[config.mk]
export PLATFORM = asap7
export DESIGN_NAME = mult_wb_sequencer
export DESIGN_NICKNAME = d
export VERILOG_FILES = /design/src/rtl/mult_wb_pkg.sv /design/src/rtl/mult_wb_sequencer.sv
export SDC_FILE = /design/constraint.sdc
export NUM_CORES = 1
export LEC_CHECK = 0
export BUFFER_PORTS_ARGS = -buffer_cell BUFx3_ASAP7_75t_R
export CAP_MARGIN = 20
export CORE_UTILIZATION = 45
export CORNER = TC
export DETAILED_ROUTE_END_ITERATION = 7
export PLACE_DENSITY = 0.68
export SKIP_LAST_GASP = 1
export SLEW_MARGIN = 20
export SYNTH_ARGS = -nofsm -noshare
export SYNTH_HDL_FRONTEND = slang
export SYNTH_SLANG_ARGS = --single-unit
[constraint.sdc]
# times in ps, capacitances in fF
create_clock -name clock -period 300 [get_ports clock]
set_input_delay 45 -clock clock [delete_from_list [all_inputs] [get_ports clock]]
set_output_delay 45 -clock clock [all_outputs]
set_load 10 [all_outputs]
[src/rtl/mult_wb_pkg.sv]
// mult_wb_pkg: shared constants and FSM encoding for mult_wb_sequencer.
`default_nettype none

package mult_wb_pkg;

  localparam int ADDR_W_DEF = 5;
  localparam int DATA_W_DEF = 8;

  localparam int FLAGS_W   = 3;
  localparam int FLAG_ZERO = 0;
  localparam int FLAG_NEG  = 1;
  localparam int FLAG_RSVD = 2;

  typedef enum logic [1:0] {
    IDLE    = 2'd0,
    WR_LOW  = 2'd1,
    WR_HIGH = 2'd2
  } state_e;

endpackage : mult_wb_pkg

`default_nettype wire

[src/rtl/mult_wb_sequencer.sv]
// mult_wb_sequencer: writes a captured multiplier product back to the register file as one or two bytes.
// Rev 1.0. Optional macro MULT_WB_PAIR_ALIGN_EN forces wide destinations onto an even register.
`default_nettype none

module mult_wb_sequencer
  import mult_wb_pkg::*;
#(
  parameter int ADDR_W = ADDR_W_DEF,
  parameter int DATA_W = DATA_W_DEF
) (
  input  logic                clock,
  input  logic                reset,
  input  logic                start,
  input  logic                wide,
  input  logic [ADDR_W-1:0]   dest_addr,
  input  logic [2*DATA_W-1:0] result_in,
  input  logic [FLAGS_W-1:0]  flags_in,
  input  logic                wb_ready,
  output logic                stall,
  output logic                rf_we,
  output logic [ADDR_W-1:0]   rf_addr,
  output logic [DATA_W-1:0]   rf_data,
  output logic                flags_we,
  output logic [FLAGS_W-1:0]  flags_out,
  output logic                done
);

  state_e                state_q, state_d;
  logic                  wide_q, wide_d;
  logic [ADDR_W-1:0]     dest_q, dest_d;
  logic [2*DATA_W-1:0]   result_q, result_d;
  logic [FLAGS_W-1:0]    flags_q, flags_d;

  logic                  stall_q, stall_d;
  logic                  rf_we_q, rf_we_d;
  logic [ADDR_W-1:0]     rf_addr_q, rf_addr_d;
  logic [DATA_W-1:0]     rf_data_q, rf_data_d;
  logic                  flags_we_q, flags_we_d;
  logic [FLAGS_W-1:0]    flags_out_q, flags_out_d;
  logic                  done_q, done_d;

  logic                  write_done;
  logic [ADDR_W-1:0]     dest_capture;

  assign write_done = rf_we_q & wb_ready;

`ifdef MULT_WB_PAIR_ALIGN_EN
  assign dest_capture = wide ? {dest_addr[ADDR_W-1:1], 1'b0} : dest_addr;
`else
  assign dest_capture = dest_addr;
`endif

  always_comb begin
    state_d  = state_q;
    wide_d   = wide_q;
    dest_d   = dest_q;
    result_d = result_q;
    flags_d  = flags_q;
    done_d   = 1'b0;

    case (state_q)
      IDLE: begin
        if (start) begin
          state_d  = WR_LOW;
          wide_d   = wide;
          dest_d   = dest_capture;
          result_d = result_in;
          flags_d  = flags_in;
        end
      end
      WR_LOW: begin
        if (write_done) begin
          if (wide_q) begin
            state_d = WR_HIGH;
          end else begin
            state_d = IDLE;
            done_d  = 1'b1;
          end
        end
      end
      WR_HIGH: begin
        if (write_done) begin
          state_d = IDLE;
          done_d  = 1'b1;
        end
      end
      default: state_d = IDLE;
    endcase

    // Returning to IDLE drops the finished transaction so idle outputs read as zero.
    if (state_d == IDLE) begin
      wide_d   = 1'b0;
      dest_d   = '0;
      result_d = '0;
      flags_d  = '0;
    end

    stall_d     = (state_d != IDLE);
    rf_we_d     = (state_d != IDLE);
    flags_out_d = flags_d;
    flags_we_d  = (state_d == WR_HIGH) || ((state_d == WR_LOW) && !wide_d);

    case (state_d)
      WR_LOW: begin
        rf_addr_d = dest_d;
        rf_data_d = result_d[DATA_W-1:0];
      end
      WR_HIGH: begin
        rf_addr_d = dest_d + ADDR_W'(1);
        rf_data_d = result_d[2*DATA_W-1:DATA_W];
      end
      default: begin
        rf_addr_d = '0;
        rf_data_d = '0;
      end
    endcase
  end

  always_ff @(posedge clock or posedge reset) begin
    if (reset) begin
      state_q     <= IDLE;
      wide_q      <= 1'b0;
      dest_q      <= '0;
      result_q    <= '0;
      flags_q     <= '0;
      stall_q     <= 1'b0;
      rf_we_q     <= 1'b0;
      rf_addr_q   <= '0;
      rf_data_q   <= '0;
      flags_we_q  <= 1'b0;
      flags_out_q <= '0;
      done_q      <= 1'b0;
    end else begin
      state_q     <= state_d;
      wide_q      <= wide_d;
      dest_q      <= dest_d;
      result_q    <= result_d;
      flags_q     <= flags_d;
      stall_q     <= stall_d;
      rf_we_q     <= rf_we_d;
      rf_addr_q   <= rf_addr_d;
      rf_data_q   <= rf_data_d;
      flags_we_q  <= flags_we_d;
      flags_out_q <= flags_out_d;
      done_q      <= done_d;
    end
  end

  assign stall     = stall_q;
  assign rf_we     = rf_we_q;
  assign rf_addr   = rf_addr_q;
  assign rf_data   = rf_data_q;
  assign flags_we  = flags_we_q;
  assign flags_out = flags_out_q;
  assign done      = done_q;

endmodule : mult_wb_sequencer

`default_nettype wire
[asap7_excerpts/config.mk]
# Some lines of asap7/config.mk
# A value set with ?= is a default, which the design's own settings replace.
export DONT_USE_CELLS          = *x1p*_ASAP7* *xp*_ASAP7*
export DONT_USE_CELLS          += SDF* ICG*
export PLACE_DENSITY ?= 0.60
export MIN_ROUTING_LAYER       ?= M2
export MIN_CLK_ROUTING_LAYER   ?= M4
export MAX_ROUTING_LAYER       ?= M7
[asap7_excerpts/tech.lef]
# Some lines of asap7/lef/asap7_tech_1x_201209.lef
LAYER M2
  TYPE ROUTING ;
  DIRECTION HORIZONTAL ;
  WIDTH 0.018 ;
  PITCH 0.045 0.036 ;
END M2
LAYER M3
  TYPE ROUTING ;
  DIRECTION VERTICAL ;
  PITCH 0.036 ;
  WIDTH 0.018 ;
END M3
LAYER M4
  TYPE ROUTING ;
  DIRECTION HORIZONTAL ;
  PITCH 0.048 ;
  WIDTH 0.024 ;
END M4
LAYER M5
  TYPE ROUTING ;
  DIRECTION VERTICAL ;
  PITCH 0.048 ;
  WIDTH 0.024 ;
END M5
LAYER M6
  TYPE ROUTING ;
  DIRECTION HORIZONTAL ;
  PITCH 0.064 ;
  WIDTH 0.032 ;
END M6
LAYER M7
  TYPE ROUTING ;
  DIRECTION VERTICAL ;
  PITCH 0.064 ;
  WIDTH 0.032 ;
  TYPE ROUTING ;
  DIRECTION VERTICAL ;
END M7
# Some lines of asap7/lef/asap7sc7p5t_28_R_1x_220121a.lef
SITE asap7sc7p5t
  CLASS CORE ;
  SIZE 0.054 BY 0.270 ;
END asap7sc7p5t
[asap7_excerpts/setRC.tcl]
# Some lines of asap7/setRC.tcl
# Resistance in kohm and capacitance in fF, per um of wire. Final timing uses extracted values instead.
set_layer_rc -layer M2 -resistance 4.62311E-02 -capacitance 1.84542E-01
set_layer_rc -layer M3 -resistance 3.63251E-02 -capacitance 1.53955E-01
set_layer_rc -layer M4 -resistance 2.03083E-02 -capacitance 1.89434E-01
set_layer_rc -layer M5 -resistance 1.93005E-02 -capacitance 1.71593E-01
set_layer_rc -layer M6 -resistance 1.18619E-02 -capacitance 1.76146E-01
set_layer_rc -layer M7 -resistance 1.25311E-02 -capacitance 1.47030E-01
set_wire_rc -signal -resistance 3.23151E-02 -capacitance 1.73323E-01
set_wire_rc -clock -resistance 5.13971E-02 -capacitance 1.44549E-01
[asap7_excerpts/cells.lib]
/* Excerpt of the cell library that the flow read, with its values unchanged. It holds, for a
   selection of cell families, the type with the most total area after synthesis of run 1. It also
   covers part of the worst setup path after layout of run 1. Delay tables are given for some arcs
   of that path, cut to the rows and columns near its slews and loads. Where several tables fit an
   arc's edges, the slowest sets its delay; tables that set no delay on this path are left out. The
   other tables are samples, cut to their first index points. Units and nominal conditions, the same
   in each file, are given once. Other cells, attributes and tables are omitted. */
/* asap7/lib/NLDM/asap7sc7p5t_AO_RVT_TT_nldm_211120.lib.gz */
library (asap7sc7p5t_AO_RVT_TT_nldm_211120) {
  delay_model : table_lookup;
  capacitive_load_unit (1,ff);
  leakage_power_unit : "1pW";
  time_unit : "1ps";
  voltage_unit : "1V";
  input_threshold_pct_fall : 50;
  input_threshold_pct_rise : 50;
  nom_temperature : 25;
  nom_voltage : 0.7;
  output_threshold_pct_fall : 50;
  output_threshold_pct_rise : 50;
  slew_lower_threshold_pct_fall : 10;
  slew_lower_threshold_pct_rise : 10;
  slew_upper_threshold_pct_fall : 90;
  slew_upper_threshold_pct_rise : 90;
  operating_conditions (PVT_0P7V_25C) {
    process : 1;
    temperature : 25;
    voltage : 0.7;
  }
  lu_table_template (delay_template_7x7_x1) {
    variable_1 : input_net_transition;
    variable_2 : total_output_net_capacitance;
  }
  power_lut_template (power_template_7x7_x1) {
    variable_1 : input_transition_time;
    variable_2 : total_output_net_capacitance;
  }
  cell (AO21x1_ASAP7_75t_R) {
    area : 0.08748;
    leakage_power () {
      value : 121.333;
    }
    pin (Y) {
      direction : output;
      function : "(A1 * A2) + (B)";
      internal_power () {
        related_pin : "B";
        when : "(!A1 * !A2)";
        rise_power (power_template_7x7_x1) {
          index_1 ("5, 10");
          index_2 ("0.72, 1.44, 2.88");
          values ( \
            "0.101072, 0.105126, 0.108445", \
            "0.096912, 0.100737, 0.104178" \
          );
        }
      }
    }
    pin (A1) {
      direction : input;
      capacitance : 0.556025;
    }
    pin (A2) {
      direction : input;
      capacitance : 0.57002;
    }
    pin (B) {
      direction : input;
      capacitance : 0.570737;
    }
  }
  cell (AO32x1_ASAP7_75t_R) {
    area : 0.11664;
    pin (Y) {
      direction : output;
      function : "(A1 * A2 * A3) + (B1 * B2)";
      timing () {
        related_pin : "B1";
        timing_sense : positive_unate;
        timing_type : combinational;
        when : "(A1 * A2 * !A3 * B2)";
        cell_rise (delay_template_7x7_x1) {
          index_1 ("20, 40, 80");
          index_2 ("0.72, 1.44, 2.88");
          values ( \
            "27.4928, 31.416, 38.1013", \
            "33.0769, 37.0781, 43.7982", \
            "40.7469, 44.8893, 51.7971" \
          );
        }
        cell_fall (delay_template_7x7_x1) {
          index_1 ("5, 10, 20");
          index_2 ("0.72, 1.44, 2.88");
          values ( \
            "28.1341, 31.5512, 37.2721", \
            "29.5465, 33.0748, 38.6973", \
            "32.463, 35.9005, 41.6236" \
          );
        }
      }
    }
    pin (A1) {
      direction : input;
      capacitance : 0.502399;
    }
    pin (A2) {
      direction : input;
      capacitance : 0.416872;
    }
    pin (A3) {
      direction : input;
      capacitance : 0.465327;
    }
    pin (B1) {
      direction : input;
      capacitance : 0.443051;
    }
    pin (B2) {
      direction : input;
      capacitance : 0.401133;
    }
  }
}
/* asap7/lib/NLDM/asap7sc7p5t_INVBUF_RVT_TT_nldm_220122.lib.gz */
library (asap7sc7p5t_INVBUF_RVT_TT_nldm_211120) {
  lu_table_template (delay_template_7x7_x1) {
    variable_1 : input_net_transition;
    variable_2 : total_output_net_capacitance;
  }
  cell (INVx4_ASAP7_75t_R) {
    area : 0.08748;
    pin (Y) {
      direction : output;
      function : "!A";
      timing () {
        related_pin : "A";
        timing_sense : negative_unate;
        timing_type : combinational;
        cell_rise (delay_template_7x7_x1) {
          index_1 ("20, 40");
          index_2 ("11.52, 23.04");
          values ( \
            "20.9625, 32.5006", \
            "28.0286, 40.0879" \
          );
        }
      }
    }
    pin (A) {
      direction : input;
      capacitance : 2.33645;
    }
  }
}
/* asap7/lib/NLDM/asap7sc7p5t_SEQ_RVT_TT_nldm_220123.lib */
library (asap7sc7p5t_SEQ_RVT_TT_nldm_220123) {
  lu_table_template (delay_template_7x7) {
    variable_1 : input_net_transition;
    variable_2 : total_output_net_capacitance;
  }
  power_lut_template (passive_power_template_7x1) {
    variable_1 : input_transition_time;
  }
  cell (DFFASRHQNx1_ASAP7_75t_R) {
    area : 0.37908;
    leakage_power () {
      value : 288.555;
    }
    pin (QN) {
      direction : output;
      function : "IQN";
      timing () {
        related_pin : "CLK";
        timing_sense : non_unate;
        timing_type : rising_edge;
        cell_fall (delay_template_7x7) {
          index_1 ("10, 20, 40");
          index_2 ("2.88, 5.76, 11.52");
          values ( \
            "68.9454, 82.3745, 103.994", \
            "72.3062, 85.7377, 107.359", \
            "77.9739, 91.4094, 113.046" \
          );
        }
      }
    }
    pin (CLK) {
      direction : input;
      capacitance : 0.462899;
      internal_power () {
        when : "(!D * !RESETN * !SETN * !QN)";
        rise_power (passive_power_template_7x1) {
          index_1 ("5, 10");
          values ( \
            "0.267014, 0.264108" \
          );
        }
      }
    }
    pin (D) {
      direction : input;
      capacitance : 0.561679;
    }
    pin (RESETN) {
      direction : input;
      capacitance : 0.73979;
    }
    pin (SETN) {
      direction : input;
      capacitance : 1.07945;
    }
    ff (IQN,IQNN) {
      clear : "!SETN";
      clocked_on : "CLK";
      next_state : "!D";
      preset : "!RESETN";
    }
  }
}
/* asap7/lib/NLDM/asap7sc7p5t_SIMPLE_RVT_TT_nldm_211120.lib.gz */
library (asap7sc7p5t_SIMPLE_RVT_TT_nldm_211120) {
  lu_table_template (delay_template_7x7_x1) {
    variable_1 : input_net_transition;
    variable_2 : total_output_net_capacitance;
  }
  cell (AND2x4_ASAP7_75t_R) {
    area : 0.1458;
    leakage_power () {
      value : 299.573;
    }
    pin (Y) {
      direction : output;
      function : "(A * B)";
      timing () {
        related_pin : "B";
        timing_sense : positive_unate;
        timing_type : combinational;
        cell_fall (delay_template_7x7_x1) {
          index_1 ("40, 80, 160");
          index_2 ("2.88, 5.76");
          values ( \
            "29.9107, 33.0329", \
            "38.7101, 42.114", \
            "51.1006, 54.7865" \
          );
        }
      }
    }
    pin (A) {
      direction : input;
      capacitance : 1.02282;
    }
    pin (B) {
      direction : input;
      capacitance : 0.986417;
    }
  }
  cell (NOR2x1_ASAP7_75t_R) {
    area : 0.08748;
    leakage_power () {
      value : 82.0628;
    }
    pin (Y) {
      direction : output;
      function : "(!A * !B)";
    }
    pin (A) {
      direction : input;
      capacitance : 1.00136;
    }
    pin (B) {
      direction : input;
      capacitance : 1.01718;
    }
  }
  cell (OR3x2_ASAP7_75t_R) {
    area : 0.10206;
    pin (Y) {
      direction : output;
      function : "(A) + (B) + (C)";
      timing () {
        related_pin : "C";
        timing_sense : positive_unate;
        timing_type : combinational;
        cell_fall (delay_template_7x7_x1) {
          index_1 ("5, 10, 20");
          index_2 ("2.88, 5.76");
          values ( \
            "39.1877, 45.799", \
            "40.3225, 46.9183", \
            "42.3487, 48.9779" \
          );
        }
      }
    }
    pin (A) {
      direction : input;
      capacitance : 0.59146;
    }
    pin (B) {
      direction : input;
      capacitance : 0.551112;
    }
    pin (C) {
      direction : input;
      capacitance : 0.58047;
    }
  }
}
* Yosys cells after proc, flatten, opt, wreduce, memory -nomap -nowiden *
Cells that the tools add are included.

word-level totals
  latch bits = 0
  word-level logic and storage cells = 48
  bits in read-only memories = 0
  memory bits (writable) = 0
  memories kept = 0
  output and inout port bits = 20
  bits in registers = 43

operators by class
  multiply operators = 0
  div/mod/pow operators = 0
  $lt $le $gt $ge = 0
  mux-type cells = 23
  reductions and logical operators = 9
  bitwise logic cells = 1
  eq/ne operators = 4
  $add $sub $neg = 1
  shifts and indexed selects = 0

operator list
  kind                                           number
  two-way mux 16 bit                             3
  one-hot mux 8 bit (2 select lines)             1
  two-way mux 5 bit                              3
  one-hot mux 5 bit (2 select lines)             1
  two-way mux 3 bit                              3
  two-way mux 2 bit                              4
  two-way mux 1 bit                              6
  one-hot mux 2 bit (3 select lines)             1
  nonzero test 2 bit                             3
  adder 5 x 1 -> 5 bit, second input constant    1
  == test 2 x 1 -> 1 bit, second input constant  2
  == test 2 bit, second input constant           2
  logical NOT 2 bit                              2
  one-hot mux 1 bit (2 select lines)             1
  AND reduction 2 bit                            1
  bitwise AND 1 bit                              1
  logical AND 1 bit                              1
  logical NOT 1 bit                              1
  logical OR 1 bit                               1

* Longest topological paths before layout *
Gate-level depths: netlist of run 1.

  depth after elaboration = 8
  mapped depth = 7

* Worst setup path before layout of run 1 *
Ideal clock, no wire load.

  path type = reg2reg
  from = reg rf_we_q, in the netlist rf_we
  to = reg result_q[13]
  data required time = 281.1 ps
  cell stages (with the launch flop) = 7
  slack = 21.8 ps
  buffers on the path = 1
  clock period less this slack = 278.2 ps
  data arrival time = 259.3 ps
  path through = DFFASRHQNx1 INVx1 AO32x1 OR3x2 INVx3 BUFx6f AND3x4

between the ends
  longest elaborated chain between the ends = 5

RTL lines
  what                                         RTL line                                          text
  from (decl)                                  mult_wb_sequencer.sv:35                           logic rf_we_q, rf_we_d;
  from (signal assigned)                       mult_wb_sequencer.sv:140                          rf_we_q <= rf_we_d;
  bitwise AND 1 bit (*)                        mult_wb_sequencer.sv:45                           assign write_done = rf_we_q & wb_ready;
  two-way mux 2 bit, on equally long branches  mult_wb_sequencer.sv:82, mult_wb_sequencer.sv:72
  one-hot mux 2 bit (3 select lines) (*)       mult_wb_sequencer.sv:61                           case (state_q)
  logical NOT 2 bit (*)                        mult_wb_sequencer.sv:91                           if (state_d == IDLE) begin
  two-way mux 16 bit (*)                       mult_wb_sequencer.sv:91
  named net result_d[13]                       mult_wb_sequencer.sv:31                           logic [2*DATA_W-1:0] result_q, result_d;
  to (signal assigned)                         mult_wb_sequencer.sv:137                          result_q <= result_d;
  to (decl)                                    mult_wb_sequencer.sv:31

The timed path passes the listed nets; every way through them passes the cells marked *.
A chain may end at the register's enable or synchronous reset.

* Final worst setup path of run 1 *
  from = reg state_q[1]
  to = reg flags_out_q[0], in the netlist flags_out[0]

between the ends
  longest elaborated chain between the ends = 5

RTL lines
  what                                         RTL line                  text
  from (decl)                                  mult_wb_sequencer.sv:28   state_e state_q, state_d;
  from (signal assigned)                       mult_wb_sequencer.sv:134  state_q <= state_d;
  == test 2 bit, or another cell as far along  mult_wb_sequencer.sv:61
  one-hot mux 2 bit (3 select lines)           mult_wb_sequencer.sv:61
  logical NOT 2 bit                            mult_wb_sequencer.sv:91
  nonzero test 2 bit (no source line)          n/a
  AND reduction 2 bit (no source line)         n/a
  to (signal assigned)                         mult_wb_sequencer.sv:144  flags_out_q <= flags_out_d;
  to (decl)                                    mult_wb_sequencer.sv:39   logic [FLAGS_W-1:0] flags_out_q, flags_out_d;

Parallel ways exist; a longest one is shown, timed or not.

* Cells and area after synthesis of run 1, for the excerpt's cell types *
instances and area
  cell type                      number  area (um2)
  DFFASRHQNx1                    43      16.300
  AO21x1                         23      2.012
  NOR2x1                         21      1.837
  AND2x4                         10      1.458
  AO32x1                         6       0.700
  OR3x2                          1       0.102
  types not in the excerpt (29)  97      9.404
  all cells                      201     31.814

* Cell delays on the worst setup path of the routed design of run 1 *
Loads are pin plus wire capacitance. Wire resistance can move a delay away from a plain table lookup.

start of the path
  path type = reg2reg
  launch clock arrival = 52.6 ps

arc by arc
  cell type    timing arc  edge in and out  wire delay to the input (ps)  slew at the input (ps)  load capacitance (fF)  cell delay (ps)  output arrival (ps)
  DFFASRHQNx1  CLK->QN     rise->fall       0.0                           34.9                    4.63                   84.5             137.1
  AND2x4       B->Y        fall->fall       0.3                           52.1                    2.67                   32.2             169.6
  AO32x1       B1->Y       fall->fall       0.2                           10.8                    1.39                   33.0             202.7
  OR3x2        C->Y        fall->fall       0.2                           16.4                    5.24                   46.8             249.7
  INVx4        A->Y        fall->rise       0.7                           28.6                    21.07                  31.9             282.2
  AO32x1       B1->Y       rise->rise       3.0                           55.8                    0.62                   35.5             320.7

at the end point
  data arrival time = 320.7 ps
  data required time = 336.9 ps
  slack = 16.2 ps

==> impl_metrics.toml, run 1 <==
[grt]
grt_pass1_wl_um = 901
grt_pass1_vias = 2073
track_usage = 0.06395
gr-total-overflow = 0
grt_max_degree = 44

[detailed_routing]
drt_iter0_drc = 65
firstDrtPassIters = 3
vias = 2044
wl_per_cell_um = 1.553
vias_per_cell = 5.857
routed_wl_um = 542
drc_errors = 0
detail-route-antenna-nets = 0

[hold_path]
hp-class = "input pin to register"

[setup_path]
cp.required_ps = 337
cp_slowest_cell = "DFFASRHQNx1"
worstPathMaxFanout = 23
crit_arrival_ps = 321
r2r-end = "flags_out[0]$_DFFE_PP0P_"
endpoint = "flags_out[0]$_DFFE_PP0P_"
start_kind = "register"
rr_worst_depth = 5
path_depth = 5
critPathMostFrequentCell = "AO32x1"
end_kind = "register"
crit_path_max_incr_delay_ps = 85
worstSetupStartpoint = "state_q[1]$_DFF_PP0_"
path_class = "register to register"
path_buf_inv = 1
rr_startpoint = "state_q[1]$_DFF_PP0_"
crit_chain = "AND2x4 -> AO32x1 -> OR3x2 -> INVx4 -> AO32x1"
rrSetupSlack_ps = 16
cpLargestDelayFamily = "flip-flops"

[yosys]
synthTopCellsByArea = "DFFASRHQNx1 51%, AO21x1 6.3%, NOR2x1 5.8%, AND2x4 4.6%, AND2x2 3.8%"
synth.cell_area_sq_um = 31.81
synthArstFlopShare = 1.000
yosys_warnings = 1
synth_top_area_share = 0.5124
ys_seq_area_frac = 0.5124
ys_types = 35
synthFlopType = "DFFASRHQNx1"
synth_seq_cells = 43
avgSynthCellArea_sq_um = 0.1583
yosys.area.top_type = "DFFASRHQNx1"
netlist_instances = 201

[layout]
final_cell_mix = "52 x BUFx3, 43 x DFFASRHQNx1, 43 x TIEHIx1"
fin_cells = 349
final_util = 0.5697
final_common_cell = "BUFx3"
drive_gt1_frac = 0.3529
diodes = 0
fill_cells = 384
finalInstanceArea_sq_um = 38.62
areaGrowthSynthToFinish_pct = 21.40
nets = 319

[sta]
finalSetupViolCount = 0
final-hold-violation-count = 0
layout_min_cycle_time_ps = 283.8
fin_tns_setup_ps = 0
grt_setup_unrepaired = "false"
finalClockSkew_ps = 4.766
tightest_slew_ps = 194.4
slew_violations = 0
hold_ws_ps = 6.695
setup_slack_ps = 16.20
relSlewSlack = 0.3926
period_share = 0.9460
fmax_ghz = 3.524

[power_and_ir_drop]
p_leak_nw = 27.14
powerDensity_mw_per_mm2 = 22940
vdd_drop_max_uv = 3691
total_power_mw = 0.8861

[clock_network]
cts_max_level = 2
clock_latency_ps = 53
post-cts-setup-buffers = 0
root_buffer = "BUFx2"
cts_resized = 0
clkTransAtPathRegs_ps = 36
cts_tree = "done"
hold_buffers = 0
numCtsBuffers = 5
clock_sinks = 43
cts_buffer_depth = 2

[floorplanning]
num_rows = 30
die_h_um = 10.41
ioPinCount = 49
initial_utilization = 0.4693
core_sq_um = 67.80
die_w_um = 10.41
die_area_sq_um = 108.3

[placed_design]
detailed_place_hpwl_um = 377.7
postPlaceCellArea_sq_um = 38.17
port-buffer-count = 48
gp_congestion = 0.5185
place_ws_ps = 13.69
dpl.cell_count = 343

[outcome]
status = "finished clean"

[flow_run]
drv_cap = 0
[area by class of cell]
class                      count  area (sq um)  area share
sequential                    43         16.30      0.4220
multi-input combinational    115         12.23      0.3167
timing repair buffer          53         4.695      0.1216
tie                           43         1.881     0.04870
tap                           60         1.750     0.04530
inverter                      29         1.327     0.03435
clock buffer                   6        0.4374     0.01133
[report_power, final]
group | switching [mW] | internal [mW]
Sequential | 0.0332 | 0.253
Clock | 0.0499 | 0.0205
Combinational | 0.320 | 0.210
[synthesized netlist by cell type, drive strengths merged, types with 3 or more instances]
cell type and n:
AND2 24, NOR2 21, AND4 3, AO32 6, AO21 23, AO22 9
BUF 13, AND3 4, OR3 3, NAND2 5, DFFASRHQN 43, OAI21 4
INV 29
[how the worst min path moves through the flow]
stage,startpoint,slack [ps],cells past startpoint,endpoint
after floorplan,flags_in[0],56,1,flags_out[0]$_DFFE_PP0P_
after global placement,flags_in[0],71,2,flags_out[0]$_DFFE_PP0P_
after detailed placement,flags_in[1],72,2,flags_out[1]$_DFFE_PP0P_
after CTS,flags_in[1],6,2,flags_out[1]$_DFFE_PP0P_
after global routing,flags_in[2],5,2,flags_out[2]$_DFFE_PP0P_
final,flags_in[0],7,2,flags_out[0]$_DFFE_PP0P_
[registers in the layout (all words and copies together) (netlist names)]
name,cells
rf_we,1
flags_out,3
wide_q,1
dest_q,5
rf_addr,5
result_q,16
flags_we,1
done,1
state_q,2
rf_data,8
[cell families after synthesis]
group | after synthesis | synth area share
AO/OA/AOI/OAI | 48 | 0.1636
XOR/XNOR | 1 | 0.005500
buffers and inverters | 42 | 0.1017
flip-flops | 43 | 0.5124
other | 1 | 0.001375
AND/OR/NAND/NOR | 66 | 0.2154
[layer usage]
metal  up-vias  wire [um]  track usage
M1         783          -            -
M2        1132        198       0.1284
M3          99        274       0.1318
M4          30         40      0.02513
M5           0         30      0.02806
M6           0          0            0
M7           -          0            0
Note: power is estimated with default switching activity, not from simulation.
==> run 2, diff against run 1 <==
Settings changed: PLACE_DENSITY 0.68 to unset, PLACE_DENSITY_LB_ADDON set to 0.1.
==> impl_metrics.toml, run 2 (synthesized netlist as in run 1, its figures left out) <==
[layout]
final_cell_mix = "52 x BUFx3, 43 x DFFASRHQNx1, 43 x TIEHIx1"
largest_register_ffs = 16
final_util = 0.5740
drive_gt1_frac = 0.3552
nets = 319
finalInstanceArea_sq_um = 38.91
fill_cells = 413
fin_cells = 350
final_common_cell = "BUFx3"
areaGrowthSynthToFinish_pct = 22.32
largest_register = "result_q"
diodes = 0

[power_and_ir_drop]
internal-power_mw = 0.5054
p_leak_nw = 27.51
p_sw_frac = 0.4450
p_clk_frac = 0.104
seqPwrFrac = 0.315
pwr-share-comb = 0.581
powerDensity_mw_per_mm2 = 23400
total_power_mw = 0.9106
switching_power_mw = 0.4052
vdd_drop_max_uv = 4011

[placed_design]
gp_congestion = 0.5124
port-buffer-count = 48
dpl.cell_count = 341
detailed_place_hpwl_um = 377.8
postPlaceCellArea_sq_um = 38.00
place_ws_ps = 11.95

[clock_network]
hold_buffers = 0
cts_buffer_depth = 2
clock_sinks = 43
numCtsBuffers = 5
cts_resized = 0
clkTransAtPathRegs_ps = 38
cts_tree = "done"
root_buffer = "BUFx2"
clock_latency_ps = 54
cts_max_level = 2

[floorplanning]
ioPinCount = 49
die_area_sq_um = 108.3
initial_utilization = 0.4693
die_h_um = 10.41
num_rows = 30
die_w_um = 10.41
core_sq_um = 67.80

[detailed_routing]
wl_per_cell_um = 1.514
firstDrtPassIters = 3
drt_iter0_drc = 32
vias = 2025
wl_m4_um = 42
wirelength_m2_um = 204
wl_m3_um = 258
detail-route-antenna-nets = 0
drc_errors = 0
routed_wl_um = 530
vias_per_cell = 5.786

[setup_path]
worstSetupStartpoint = "state_q[0]$_DFF_PP0_"
cp_slowest_cell = "DFFASRHQNx1"
crit_chain = "BUFx3 -> INVx1 -> AND4x1 -> OR3x2 -> INVx3 -> AND3x4"
worstPathMaxFanout = 23
path_buf_inv = 3
start_kind = "register"
path_class = "register to register"
crit_arrival_ps = 326
cpLargestDelayFamily = "simple AND/OR/NAND/NOR gates"
rr_startpoint = "state_q[0]$_DFF_PP0_"
end_kind = "register"
crit_path_max_incr_delay_ps = 80
cp.required_ps = 336

[grt]
track_usage = 0.06155
grt_max_degree = 44
gr-total-overflow = 0
grt_pass1_vias = 1911
grt_pass1_wl_um = 860

[sta]
relSlewSlack = 0.4110
layout_min_cycle_time_ps = 289.3
hold_ws_ps = 5.407
grt_setup_unrepaired = "false"
final-hold-violation-count = 0
tightest_slew_ps = 188.5
slew_violations = 0
finalClockSkew_ps = 6.155
fmax_ghz = 3.457
finalSetupViolCount = 0
fin_tns_setup_ps = 0
period_share = 0.9642
setup_slack_ps = 10.73

[hold_path]
hp-class = "input pin to register"
hold_start = "flags_in[1]"

[outcome]
status = "finished clean"

[flow_run]
drv_cap = 0
==> run 2: routing by layer <==
| layer | part of all wire | up-vias | GRT usage |
|---|---|---|---|
| M1 | - | 785 | - |
| M2 | 0.38 | 1109 | 0.1348 |
| M3 | 0.49 | 101 | 0.1199 |
| M4 | 0.079 | 30 | 0.02402 |
| M5 | 0.047 | 0 | 0.02421 |
| M6 | 0 | 0 | 0 |
| M7 | 0 | - | 0 |
==> run 2: layout make-up <==
| class | count | area (sq um) | share of cell area |
|---|---|---|---|
| inverter | 29 | 1.312 | 0.03372 |
| tie | 43 | 1.881 | 0.04833 |
| timing repair buffer | 53 | 4.695 | 0.1206 |
| tap | 60 | 1.750 | 0.04496 |
| multi-input combinational | 115 | 12.23 | 0.3143 |
| sequential | 43 | 16.30 | 0.4189 |
| clock buffer | 7 | 0.7436 | 0.01911 |
==> run 2: repair_timing <==
item,4_1_cts,5_1_grt
setup endpoints to repair,0,2
setup buffers,0,2
endpoints found under the hold margin,0,0
==> run 2: final timing paths <==
| path | end | slack, ps | cells past startpoint |
|---|---|---|---|
| max | result_q[13]$_DFF_PP0_ | 11 | 6 |
| min | flags_out[1]$_DFFE_PP0P_ | 5 | 2 |
| max reg2reg | result_q[13]$_DFF_PP0_ | 11 | 6 |
| min reg2reg | rf_data[5]$_DFF_PP0_ | 80 | 2 |
| min in group asynchronous | flags_out[1]$_DFFE_PP0P_ | 26 | 2 |
| max in group asynchronous | result_q[13]$_DFF_PP0_ | 233 | 2 |
==> run 2: power by group through the flow <==
| stage | registers [mW] | logic [mW] | clock network [mW] |
|---|---|---|---|
| floorplan | 0.288 | 0.475 | 0 |
| global placement | 0.293 | 0.523 | 0 |
| detailed placement | 0.293 | 0.525 | 0 |
| CTS | 0.288 | 0.526 | 0.0955 |
| global route | 0.291 | 0.549 | 0.100 |
| finish | 0.287 | 0.529 | 0.0945 |
==> run 3, diff against run 2 <==
Settings changed: ABC_AREA set to 1, PLACE_DENSITY set to 0.69, PLACE_DENSITY_LB_ADDON 0.1 to unset.
Clock period 300 ps to 370 ps, I/O delays scaled along.
==> impl_metrics.toml, run 3 <==
[yosys]
synth.cell_area_sq_um = 31.11
yosys.area.top_type = "DFFASRHQNx1"
ys_seq_area_frac = 0.5239
yosysMostFrequentCell = "DFFASRHQNx1"
synth_seq_cells = 43
synthSimpleGateAreaFrac = 0.1992
yosys_warnings = 1
synth_comb_area_leader = "simple AND/OR/NAND/NOR gates"
yosys-top-cells-count = "43 x DFFASRHQNx1, 35 x INVx1, 21 x AO21x1"
synth_top_area_share = 0.5239
synthArstFlopShare = 1.000
synthXorXnorAreaFrac = 0.005623
synthTopCellsByArea = "DFFASRHQNx1 52%, AO21x1 5.9%, NOR2x1 5.3%, INVx1 4.9%, AO22x1 4.6%"
netlist_instances = 206
ys_types = 25
synthFlopType = "DFFASRHQNx1"
avgSynthCellArea_sq_um = 0.1510
synth-compound-area-share = 0.1715
synth_fa_ha_area_frac = 0

[sta]
slew_violations = 0
setup_slack_ps = 39.52
tightest_slew_ps = 186.5
layout_min_cycle_time_ps = 330.5
relSlewSlack = 0.4172
final-hold-violation-count = 0
fmax_ghz = 3.026
finalSetupViolCount = 0
finalClockSkew_ps = 5.804
hold_ws_ps = 13.41
grt_setup_unrepaired = "false"
period_share = 0.8932
fin_tns_setup_ps = 0

[clock_network]
root_buffer = "BUFx2"
hold_buffers = 0
cts_max_level = 2
clkTransAtPathRegs_ps = 40
clock_latency_ps = 55
post-cts-setup-buffers = 0
clock_sinks = 43
cts_tree = "done"
cts_buffer_depth = 2
numCtsBuffers = 5
cts_resized = 0

[setup_path]
crit_arrival_ps = 369
start_kind = "register"
cp.required_ps = 409
crit_chain = "INVx3 -> NAND2x1 -> OAI21x1 -> INVx3 -> NAND2x2 -> BUFx3 -> AND2x2"
rr_startpoint = "state_q[0]$_DFF_PP0_"
worstSetupStartpoint = "state_q[0]$_DFF_PP0_"
critPathMostFrequentCell = "INVx3"
crit_path_max_incr_delay_ps = 85
cp_slowest_cell = "DFFASRHQNx1"
path_class = "register to register"
end_kind = "register"
worstPathMaxFanout = 13

[detailed_routing]
wirelength_m2_um = 199
wl_per_cell_um = 1.417
vias_per_cell = 5.356
vias = 1928
wl_m3_um = 249
routed_wl_um = 510
detail-route-antenna-nets = 0
drt_iter0_drc = 31
firstDrtPassIters = 2
drc_errors = 0
wl_m4_um = 36

[layout]
largest_register_ffs = 16
nets = 328
fin_cells = 360
final_util = 0.5861
finalInstanceArea_sq_um = 39.22
largest_register = "result_q"
final_common_cell = "BUFx3"
diodes = 0
final_cell_mix = "52 x BUFx3, 43 x DFFASRHQNx1, 43 x TIEHIx1"
drive_gt1_frac = 0.3333
fill_cells = 336
areaGrowthSynthToFinish_pct = 26.05

[hold_path]
hp-class = "input pin to register"
hold_start = "flags_in[2]"

[grt]
gr-total-overflow = 0
grtUsagem4 = 0.02058
grt_max_degree = 44
track_usage = 0.06225
gr-max-usage-layer = "M2"
m2_usage = 0.1325
grt_pass1_vias = 1913
grt_pass1_wl_um = 864
m3_usage = 0.1248

[placed_design]
place_ws_ps = 51.23
gp_congestion = 0.5294
dpl.cell_count = 352
detailed_place_hpwl_um = 392.6
port-buffer-count = 48
postPlaceCellArea_sq_um = 38.48

[power_and_ir_drop]
powerDensity_mw_per_mm2 = 17110
total_power_mw = 0.6712
p_leak_nw = 27.64
vdd_drop_max_uv = 4238

[flow_run]
drv_cap = 0

[floorplanning]
die_h_um = 10.32
core_sq_um = 66.92
ioPinCount = 49
initial_utilization = 0.4649
num_rows = 30
die_area_sq_um = 106.4
die_w_um = 10.32

[outcome]
status = "finished clean"
run 3: power by group:
part	leakage [nW]	switching, mW	total [mW]	internal, mW
combinational	20.3	0.249	0.389	0.140
clock	0.853	0.0462	0.0742	0.0280
sequential	6.51	0.0227	0.208	0.185
total	27.6	0.318	0.671	0.353
run 3: layout make-up:
type / count / area (sq um) / share of cell area
inverter: 42 / 1.997 / 0.05093
clock buffer: 6 / 0.5686 / 0.01450
sequential: 43 / 16.30 / 0.4156
tap: 60 / 1.750 / 0.04461
clock inverter: 2 / 0.1750 / 0.004461
timing repair buffer: 54 / 4.841 / 0.1234
tie: 43 / 1.881 / 0.04796
multi-input combinational: 110 / 11.71 / 0.2985
run 3: critical path: cells and delay by family, from the launching register on:
family / cells / cell delay [ps]
AO/OA/AOI/OAI: 1 / 51
AND/OR/NAND/NOR: 3 / 83
buffers and inverters: 3 / 92
flip-flops: 1 / 85
run 3: cells by family (layout without fill, tap and decap cells):
| group | Yosys count | after routing |
|---|---|---|
| xor+xnor | 1 | 1 |
| compound gates | 50 | 50 |
| buf+inv | 52 | 104 |
| flops | 43 | 43 |
| simple gates | 59 | 59 |
| other cells | 1 | 43 |
run 3: final timing paths:
kind | to | slack [ps] | depth (start not counted)
min in group asynchronous | done$_DFF_PP0_ | 37 | 2
setup / recovery | result_q[0]$_DFF_PP0_ | 40 | 7
hold / removal | flags_out[2]$_DFFE_PP0P_ | 13 | 2
max in group asynchronous | rf_data[5]$_DFF_PP0_ | 297 | 2
setup reg to reg | result_q[0]$_DFF_PP0_ | 40 | 7
hold reg to reg | flags_out[1]$_DFFE_PP0P_ | 67 | 2
run 3: routing by layer:
metal  share of wire  vias up
M7                 0        -
M3              0.49       99
M1                 -      768
M4             0.071       29
M5             0.049        0
M2              0.39     1032
M6                 0        0
